`src/rtl/event_pkg.sv`:
```
// event_pkg: shared state type, default widths and saturating increment for the event discriminator
package event_pkg;
  localparam int DEF_DATA_W = 16;
  localparam int DEF_CNT_W = 16;
  typedef enum logic [1:0] {BELOW, QUAL, ABOVE, HOLDOFF} state_t;
  function automatic logic [31:0] sat_inc(input logic [31:0] v, input logic [31:0] max);
    return v >= max ? max : v + 32'd1;
  endfunction
endpackage

```
`src/rtl/event_holdoff_timer.sv`:
```
// event_holdoff_timer: loadable down-counter flagging when the dead time has elapsed
module event_holdoff_timer import event_pkg::*; #(
  parameter int CNT_W = DEF_CNT_W
) (
  input  logic             clk,
  input  logic             reset,
  input  logic             clr,
  input  logic             load,
  input  logic [CNT_W-1:0] load_val,
  input  logic             run,
  output logic             done
);
  logic [CNT_W-1:0] cnt;
  // clear wins, then load, then count down to zero while running
  always_ff @(posedge clk or posedge reset)
    if (reset) cnt <= '0;
    else cnt <= clr ? '0 : load ? load_val : (run && cnt != '0) ? cnt - 1'b1 : cnt;
  assign done = cnt == '0;
endmodule

```
`src/rtl/event_discriminator.sv`:
```
// event_discriminator: threshold/hysteresis/width-qualified event strobes with holdoff and missed counting
module event_discriminator import event_pkg::*; #(
  parameter int DATA_W = DEF_DATA_W,
  parameter int CNT_W = DEF_CNT_W
) (
  input  logic              clk,
  input  logic              reset,
  input  logic [DATA_W-1:0] sample_in,
  input  logic [DATA_W-1:0] threshold,
  input  logic [DATA_W-1:0] hysteresis,
  input  logic [CNT_W-1:0]  min_width,
  input  logic [CNT_W-1:0]  holdoff,
  input  logic              edge_sel,
  input  logic              enable,
  input  logic              clear,
  output logic              event_strobe,
  output logic              event_level,
  output logic [CNT_W-1:0]  missed_count
);
  localparam logic [CNT_W-1:0] CNT_MAX = '1;
  state_t state, state_n;
  logic [DATA_W-1:0] s_q;
  logic [CNT_W-1:0] wcnt, wnext;
  logic signed [DATA_W+1:0] lower;
  logic hi, lo, hi_q, qual_done, strobe_n, load, done, rise;
  // lower level is two bits wider so a deep hysteresis below the most negative sample disables lo
  assign lower = $signed({{2{threshold[DATA_W-1]}}, threshold}) - $signed({2'b00, hysteresis});
  assign hi = $signed(s_q) >= $signed(threshold);
  assign lo = $signed({{2{s_q[DATA_W-1]}}, s_q}) < lower;
  assign wnext = wcnt + 1'b1;
  assign qual_done = hi && ((state == BELOW && min_width == '0) || (state == QUAL && wnext >= min_width));
  assign rise = state == HOLDOFF && hi && !hi_q;
  assign event_level = state == ABOVE;
  event_holdoff_timer #(.CNT_W(CNT_W)) u_timer (
    .clk(clk),
    .reset(reset),
    .clr(!enable),
    .load(load),
    .load_val(holdoff),
    .run(state == HOLDOFF),
    .done(done)
  );
  // state register
  always_ff @(posedge clk or posedge reset)
    if (reset) state <= BELOW;
    else state <= state_n;
  // next state: qualification, arming, dead time
  always_comb begin
    state_n = state;
    if (!enable) state_n = BELOW;
    else
      case (state)
        BELOW:   if (hi) state_n = qual_done ? (edge_sel ? ABOVE : HOLDOFF) : QUAL;
        QUAL:    if (!hi) state_n = BELOW;
                 else if (qual_done) state_n = edge_sel ? ABOVE : HOLDOFF;
        ABOVE:   if (lo) state_n = edge_sel ? HOLDOFF : BELOW;
        HOLDOFF: if (done) state_n = hi ? ABOVE : BELOW;
        default: state_n = BELOW;
      endcase
  end
  // outputs: strobe on the selected crossing, timer load on holdoff entry
  always_comb begin
    strobe_n = enable && ((qual_done && !edge_sel) || (state == ABOVE && lo && edge_sel));
    load = state != HOLDOFF && state_n == HOLDOFF;
  end
  // sample register, width counter, registered strobe and missed counter
  always_ff @(posedge clk or posedge reset)
    if (reset) begin
      s_q <= '0;
      hi_q <= 1'b0;
      wcnt <= '0;
      event_strobe <= 1'b0;
      missed_count <= '0;
    end else begin
      s_q <= sample_in;
      hi_q <= hi;
      wcnt <= (enable && state == QUAL && hi) ? wnext : '0;
      event_strobe <= strobe_n;
      missed_count <= clear ? '0 : rise ? CNT_W'(sat_inc(32'(missed_count), 32'(CNT_MAX))) : missed_count;
    end
endmodule

```
`config.mk`:
```
export PLATFORM = ihp-sg13g2
export DESIGN_NAME = event_discriminator
export DESIGN_NICKNAME = d
export VERILOG_FILES = /design/src/rtl/event_pkg.sv /design/src/rtl/event_holdoff_timer.sv /design/src/rtl/event_discriminator.sv
export SDC_FILE = /design/constraint.sdc
export NUM_CORES = 1
export LEC_CHECK = 0
export ABC_CLOCK_PERIOD_IN_PS = 4100
export BUFFER_PORTS_ARGS = -buffer_cell sg13g2_buf_2
export CORE_ASPECT_RATIO = 1.4
export CORE_MARGIN = 30
export CORE_UTILIZATION = 30
export DETAILED_ROUTE_END_ITERATION = 6
export HOLD_SLACK_MARGIN = 0.03
export PLACE_DENSITY_LB_ADDON = 0.3
export SYNTH_ARGS = -nofsm -noshare
export SYNTH_HDL_FRONTEND = slang
export SYNTH_SLANG_ARGS = --single-unit
```
`constraint.sdc`:
```
create_clock -name clk -period 4.1 [get_ports clk]
set_clock_uncertainty 0.1 [all_clocks]
set_input_delay 1.025 -clock clk [delete_from_list [all_inputs] [get_ports clk]]
set_output_delay 1.025 -clock clk [all_outputs]
set_load 0.05 [all_outputs]
```
# Word level (Yosys, flattened, before mapping)
# Index checks and enable logic that the tools add are counted.
# W data, S select, Z words.
# totals
regBits	68
latchBits	0
ramBits	0
rom_bits	0
mem_count	0
# classes
add_sub_neg	4
multipliers	0
div	0
n_lt_le_gt_ge	4
eq_ne	6
n_shift	0
n_mux	18
n_bitwise	0
reduce_logical	22
# op_table
operator	n
$mux W16	7
$add A16 B1 Y16 const B	2
$ge A16 B16 Y1	2
$logic_not A16 Y1	2
$lt A16 B18 Y1	1
$mux W2	9
$sub A16 B17 Y18	1
$ge A16 B16 Y1 const B	1
$reduce_bool A16 Y1	1
$sub A16 B1 Y16 const B	1
$logic_and A1 B1 Y1	13
$pmux W2 S4	1
$eq A2 B2 Y1 const B	3
$ne A3 B1 Y1 const B	1
$eq A2 B1 Y1 const B	1
$logic_not A1 Y1	2
$logic_not A2 Y1	1
$logic_or A1 B1 Y1	2
$ne A2 B2 Y1 const B	1
$reduce_bool A2 Y1	1
$mux W1	1

# Longest topological paths before layout
# Gate-level depths: netlist of run 1.
# logic_depth
word_depth	13
mapped_depth	20

# By module
# From an unflattened synthesis of run 1, not the netlist that was laid out.
# hier_totals
hier_cells	751
hier_area_um2	9989.6
# modules_own_cells
module	instances	cells_each	area_per_inst_um2
event_discriminator	1	632	8173.4
event_holdoff_timer	1	119	1816.2

# Least setup slack after synthesis of run 1
# No wires, ideal clock.
# synth_timing
path_kind	input -> register
start	input port threshold[1]
end	register u_timer.cnt[1]
arrival_ns	3.058
required_ns	3.869
setup_slack_ns	0.811
stages	18
path_cell_list	nand2b_2 -> a221oi_1 -> buf_2 -> o21ai_1 -> buf_4 -> and2_2 -> xnor2_1 -> a221oi_1 -> or4_1 -> a221oi_1 -> o21ai_1 -> o21ai_1 -> a221oi_1 -> o21ai_1 -> buf_8 -> buf_16 -> nand3b_1 -> a21oi_2
# synth_between
elab_chain_len	10
word_cells_on_any_way	18
# synth_lines
element	line_no	rtl
start, declared	event_discriminator.sv:9	input logic [DATA_W-1:0] threshold,
branches (longest 4 deep; another with $sub A16 B17 Y18)	n/a	
$pmux W2 S4 *	event_discriminator.sv:52	case (state)
$mux W2 *	event_discriminator.sv:50	if (!enable) state_n = BELOW;
$eq A2 B2 Y1 *	event_discriminator.sv:64	load = state != HOLDOFF && state_n == HOLDOFF;
$logic_and A1 B1 Y1 *	event_discriminator.sv:64	
$mux W16 (2 in a row)	event_holdoff_timer.sv:17	else cnt <= clr ? '0 : load ? load_val : (run && cnt != '0) ? cnt - 1'b1 : cnt;
end signal, assigned	event_holdoff_timer.sv:17	
end, declared	event_holdoff_timer.sv:13	logic [CNT_W-1:0] cnt;
# Mark *: on every way between the ends.
# A chain may end at the register's enable or synchronous reset.

# Final worst setup path of run 1
# layout_timing
start	input port threshold[1]
end	register u_timer.cnt[0]
# The elaborated chain is that of the path after synthesis.

==> reports/qor.yml, run 1 <==
status: "complete, but fails checks"
violations: "max-fanout violations"
synth_cells: 809
io_buffers: 102
clockRootBuffer: "buf_8"
cts_tree: "built"
reg2reg_to: "u_timer.cnt[11]"
core_mm2: 0.0355
postCtsSetupBuffers: 0
metal2_length_mm: 13.7
synth_nets: 894
hold-path-endpoint: "missed_count[8]"
dieArea_mm2: 0.0623
critPathLaunchType: "primary input"
reg2reg_depth: 17
p_leak_nw: 1510
seq_power_share_pct: 46.1
hold_path.class: "flop to flop"
tns_ns: 0
drv_fanout: 1
combPwrFrac_pct: 11.3
wl_metal4_um: 649
holdCritStartpoint: "missed_count[8]"
synth_warnings: 1
crit_type: "primary input to flop"
ctsResizeCount: 0
wl_mm: 24.0
switching_power_uw: 385
well_tap_count: 0
cp_max_fo: 8
yosysMostFrequentCell: "nor2_1"
worst_pin_slew_ns: 0.557
grt-ovfl-total: 0
hpwlAfterDp_mm: 19.8
start_util_pct: 30.1
metal3_usage_pct: 7.36
cts_max_level: 4
crit_path_start: "threshold[1]"
switching_share_pct: 19.5
viasPerCell: 6.17
cts_hold_buf: 0
n_fill_cell: 2420
r2r-start: "wcnt[0]"
vias: 5668
fmax_ghz: 0.276
route.metal3.wl_mm: 9.59
path_clk_slew_ns: 0.03
grtUsageTotal_pct: 5.12
metal4_usage_pct: 0
die-height_um: 284
setup_viol: 0
clkSinkCount: 68
required_ns: 4.17
holdPathStages: 2
ant_nets: 0
use_metal2_pct: 13.8
area_delta_synth_final_pct: 12.3
n_antenna_cell: 0
clock_power_share_pct: 42.6
end_kind: "flop"
synth_commonest_cells: "nor2_1 (85), o21ai_1 (76), dfrbpq_1 (68)"
rsz0062_at_grt: "no"
arrival_ns: 3.69
synthTopCellsByArea: "dfrbpq_1 (31%), o21ai_1 (6.4%), nor2_1 (5.8%)"
slew_viol_final: 0
grt_max_degree: 17
period_needed_ns: 3.63
cts.path.max_buffers: 2
synth_cell_type_count: 39
final_area_mm2: 0.0120
vdd_drop_max_mv: 2.20
place.gp.congestion: 0.513
grt_pass1_wl_mm: 36.4
antenna_found_initial: 0
powerDensity_mw_per_mm2: 164
std_cell_rows: 59
synth_top_area_share_pct: 31.1
final-hold-violation-count: 0
synth.avg_cell_area_um2: 13.2
numCtsBuffers: 17
first_global_vias: 5559
drv_cap: 0
min_period_over_period_pct: 88.5
dr.pass1.iters: 4
ys_seq_area_share_pct: 31.1
top_usage_layer: "Metal2"
ys.flop_type: "dfrbpq_1"
place_area_mm2: 0.0112
rrSetupSlack_ns: 1.17
layout.nets: 994
wire_per_inst_um: 26.1
die_w_um: 220
p_int_mw: 1.59
drc: 0
drive_above_1_share_pct: 16.4
relSlewSlack_pct: 77.8
ys_ff_latch: 68
yosysTopAreaCell: "dfrbpq_1"
io_pins: 103
netlist_area_mm2: 0.0107
clk_latency_ns: 0.31
drtIter0Drc: 325
==> cells in the final DEF (no fill, tap or decap), types with 3 or more instances in the layout <==
cell      netlist  final
a22oi_1        10     10
or3_1           5      5
inv_1          49     61
nor2_1         85     85
and3_1         14     14
xor2_1         15     15
a21oi_1        54     54
mux2_1          6      6
a221oi_1       20     20
and2_1         17     17
and4_1          8      8
nor3_1         45     45
nor4_1         16     16
buf_2          11    103
buf_1          32     36
nand3_1        38     38
nand2_1        43     43
nor2b_1        29     29
nand2b_1       33     33
nand2b_2        4      4
nand4_1         9      9
or4_1           5      5
nand3b_1       22     22
a21o_1         10     10
nor4_2          3      3
or2_1          12     12
a21oi_2        17     17
xnor2_1        31     31
o21ai_1        76     76
dfrbpq_1       68     68
buf_16          3     16
==> power groups by stage <==
| stage | combinational [mW] | clock (mW) | sequential [mW] |
|---|---|---|---|
| 4_1_cts | 0.224 | 0.865 | 0.910 |
| 5_1_grt | 0.251 | 0.898 | 0.911 |
| 2_1_floorplan | 0.159 | 0 | 0.916 |
| 3_3_place_gp | 0.222 | 0 | 0.918 |
| 3_5_place_dp | 0.222 | 0 | 0.918 |
| 6_report | 0.224 | 0.841 | 0.910 |
==> cell families (layout without fill, tap and decap cells) <==
group | Yosys count | in the layout | share of synthesized area (%)
flip-flops | 68 | 68 | 31.1
AND/OR/NAND/NOR | 393 | 393 | 34.3
multiplexers | 6 | 6 | 1.02
buffers and inverters | 109 | 219 | 9.11
XOR/XNOR | 46 | 46 | 6.23
AO/OA/AOI/OAI | 187 | 187 | 18.2
==> layer usage <==
metal   part of all wire, %  vias to the layer above
Metal1                    -                     3071
Metal2                   57                     2500
Metal3                   40                       95
Metal4                  2.7                        2
Metal5                0.017                        -
==> worst max-delay path, cell delays in order <==
cell	delay (ns)
buf_2	0.07
nand2b_2	0.09
a221oi_1	0.07
buf_1	0.13
o21ai_1	0.30
nand3_1	0.34
nand4_1	0.11
nand4_1	0.27
nor2_1	0.22
nor2_1	0.13
xnor2_1	0.12
o21ai_1	0.18
a21o_1	0.27
buf_4	0.17
nand3b_1	0.11
a21oi_2	0.08
==> area by class of cell <==
type,instances,area (um^2),share of cell area (%)
repair buffers,140,1210,10.1
clock inverters,12,65.3,0.543
clock buffers,17,749,6.23
inverters,50,274,2.28
multi-input cells,632,6410,53.2
flip-flops and latches,68,3330,27.7
==> per-stage QoR <==
| stage | std cells | utilization (%) | hold slack [ns] | setup WS, ns | total power [mW] |
|---|---|---|---|---|---|
| final | 919 | 33.9 | 0.203 | 0.473 | 1.98 |
| after global routing | 919 | 33.9 | 0.228 | 0.154 | 2.06 |
| after CTS | 919 | 33.9 | 0.206 | 0.484 | 2.00 |
| after detailed placement | 890 | 31.6 | 0.200 | 0.188 | 1.14 |
| after global placement | 890 | 31.6 | 0.192 | 0.210 | 1.14 |
| after floorplan | 809 | - | 0.227 | 0.811 | 1.07 |
==> worst max-delay path by stage <==
stage	cells past startpoint	slack [ns]	to
after CTS	18	0.48	u_timer.cnt[2]
final	16	0.47	u_timer.cnt[0]
after floorplan	18	0.81	u_timer.cnt[1]
after global placement	18	0.21	u_timer.cnt[15]
after detailed placement	18	0.19	u_timer.cnt[2]
after global routing	18	0.15	u_timer.cnt[0]
==> registers in the layout, indices dropped and copies added, names as in the netlist <==
register and count:
wcnt 16, hi_q 1, state 2, s_q 16
u_timer.cnt 16, missed_count 16, event_strobe 1
Power figures use the tool's default switching activity.
==> inputs of run 2 (changes only) <==
--- a/config.mk
+++ b/config.mk
@@ -8,7 +8,7 @@
 export ABC_CLOCK_PERIOD_IN_PS = 4100
 export BUFFER_PORTS_ARGS = -buffer_cell sg13g2_buf_2
 export CORE_ASPECT_RATIO = 1.4
-export CORE_MARGIN = 30
+export CORE_MARGIN = 20
 export CORE_UTILIZATION = 30
 export DETAILED_ROUTE_END_ITERATION = 6
 export HOLD_SLACK_MARGIN = 0.03
==> run 2 against run 1 <==
Against the previous run: the flow still finishes with violations (max-fanout violations); power hardly changed; register-to-register slack worse by 0.08 ns; non-clock buffer count fell by 1; largest cell class unchanged.
==> reports/qor.yml, run 2 (synthesized netlist as in run 1, its figures left out) <==
viasPerCell: 6.22
path_clk_slew_ns: 0.03
dieArea_mm2: 0.0526
grt_max_degree: 17
n_antenna_cell: 0
dr.pass1.iters: 4
slew_viol_final: 0
wire_per_inst_um: 25.3
postCtsSetupBuffers: 0
drtIter0Drc: 342
reg2reg_to: "u_timer.cnt[10]"
final-hold-violation-count: 0
drive_above_1_share_pct: 16.7
holdWs_ns: 0.208
clk_latency_ns: 0.30
vias: 5708
end_kind: "flop"
arrival_ns: 3.67
rsz0062_at_grt: "no"
regArea_mm2: 0.00333
n_fill_cell: 2339
numCtsBuffers: 17
switching_share_pct: 19.6
period_needed_ns: 3.60
wl_mm: 23.3
rrSetupSlack_ns: 1.09
violations: "max-fanout violations"
metal4_usage_pct: 0.0587
io_buffers: 102
use_metal2_pct: 16.1
clkSinkCount: 68
core_mm2: 0.0349
ctsResizeCount: 0
fmax_ghz: 0.277
grtUsageTotal_pct: 5.98
min_period_over_period_pct: 87.9
layoutNonFillerInstCount: 918
holdCritStartpoint: "missed_count[8]"
worst_pin_slew_ns: 0.507
die-height_um: 264
reg2reg_depth: 18
worst_slack_ns: 0.495
hold-path-endpoint: "missed_count[8]"
hpwlAfterDp_mm: 19.1
cts_tree: "built"
powerDensity_mw_per_mm2: 164
combPwrFrac_pct: 11.2
required_ns: 4.17
well_tap_count: 0
drv_cap: 0
cts.path.max_buffers: 2
crit_type: "primary input to flop"
grt_pass1_wl_mm: 36.1
critPathLaunchType: "primary input"
tns_ns: 0
setup_viol: 0
area_delta_synth_final_pct: 12.4
grt-ovfl-total: 0
relSlewSlack_pct: 79.8
p_leak_nw: 1480
switching_power_uw: 388
layout.nets: 993
final_common_cell: "buf_2"
top_usage_layer: "Metal2"
io_pins: 103
r2r-start: "wcnt[4]"
p_int_mw: 1.59
hold_path.class: "flop to flop"
dp_cells: 889
cp_max_fo: 8
ant_nets: 0
clockRootBuffer: "buf_8"
seq_power_share_pct: 46.0
multiInputGateArea_mm2: 0.00641
cts_max_level: 4
metal3_usage_pct: 8.57
vdd_drop_max_mv: 4.45
holdPathStages: 2
place.gp.congestion: 0.519
die_w_um: 200
start_util_pct: 30.7
status: "complete, but fails checks"
place_ws_ns: 0.193
std_cell_rows: 58
drc: 0
cts_hold_buf: 0
antenna_found_initial: 0
drv_fanout: 1
first_global_vias: 5636
final_cell_mix: "buf_2 (105), nor2_1 (85), o21ai_1 (76)"
clock_power_share_pct: 42.7
[run 2: cell count changes in the layout (fill, tap and decap cells not counted)]
cell   change
buf_1      -3
buf_2      +2
buf_4      -1
buf_8      +1
[run 2: worst max-delay path by stage]
stage | cells past startpoint | endpoint | start
4_1_cts | 17 | u_timer.cnt[7] | threshold[1]
5_1_grt | 17 | u_timer.cnt[11] | threshold[1]
3_5_place_dp | 17 | u_timer.cnt[10] | threshold[1]
6_report | 17 | u_timer.cnt[8] | threshold[1]
3_3_place_gp | 19 | u_timer.cnt[9] | threshold[1]
2_1_floorplan | 18 | u_timer.cnt[1] | threshold[1]
[run 2: per-stage QoR]
step	utilization (%)	total power, mW	cell area, um^2
floorplan	-	1.07	10700
global placement	32.1	1.14	11200
detailed placement	32.1	1.14	11200
CTS	34.5	2.00	12000
global route	34.5	2.06	12000
finish	34.5	1.98	12000
[run 2: critical path: stages]
cell and delay [ns]:
buf_2 0.07, nand2b_2 0.09, a221oi_1 0.07, buf_1 0.13, o21ai_1 0.16, buf_1 0.16, nand3_1 0.27, nand4_1 0.12
nand4_1 0.27, nor2_1 0.22, nor2_1 0.12, xnor2_1 0.12, o21ai_1 0.19, a21o_1 0.27, buf_2 0.18, nand3b_1 0.13
a21oi_2 0.08
[run 2: power by group through the flow]
stage	combinational (mW)	clock [mW]	sequential (mW)
floorplan	0.159	0	0.916
global placement	0.220	0	0.918
detailed placement	0.221	0	0.918
CTS	0.223	0.868	0.910
global route	0.247	0.898	0.910
finish	0.222	0.845	0.910
[run 2: layout make-up]
class / instances / area share, %
multi-input cells: 632 / 53.2
clock buffers: 17 / 6.22
flip-flops and latches: 68 / 27.7
clock inverters: 12 / 0.542
inverters: 50 / 2.28
repair buffers: 139 / 10.1
[run 2: metal layers]
metal	wire, um	vias up
Metal4	427	0
Metal2	13700	2535
Metal5	0	-
Metal1	-	3072
Metal3	9090	101
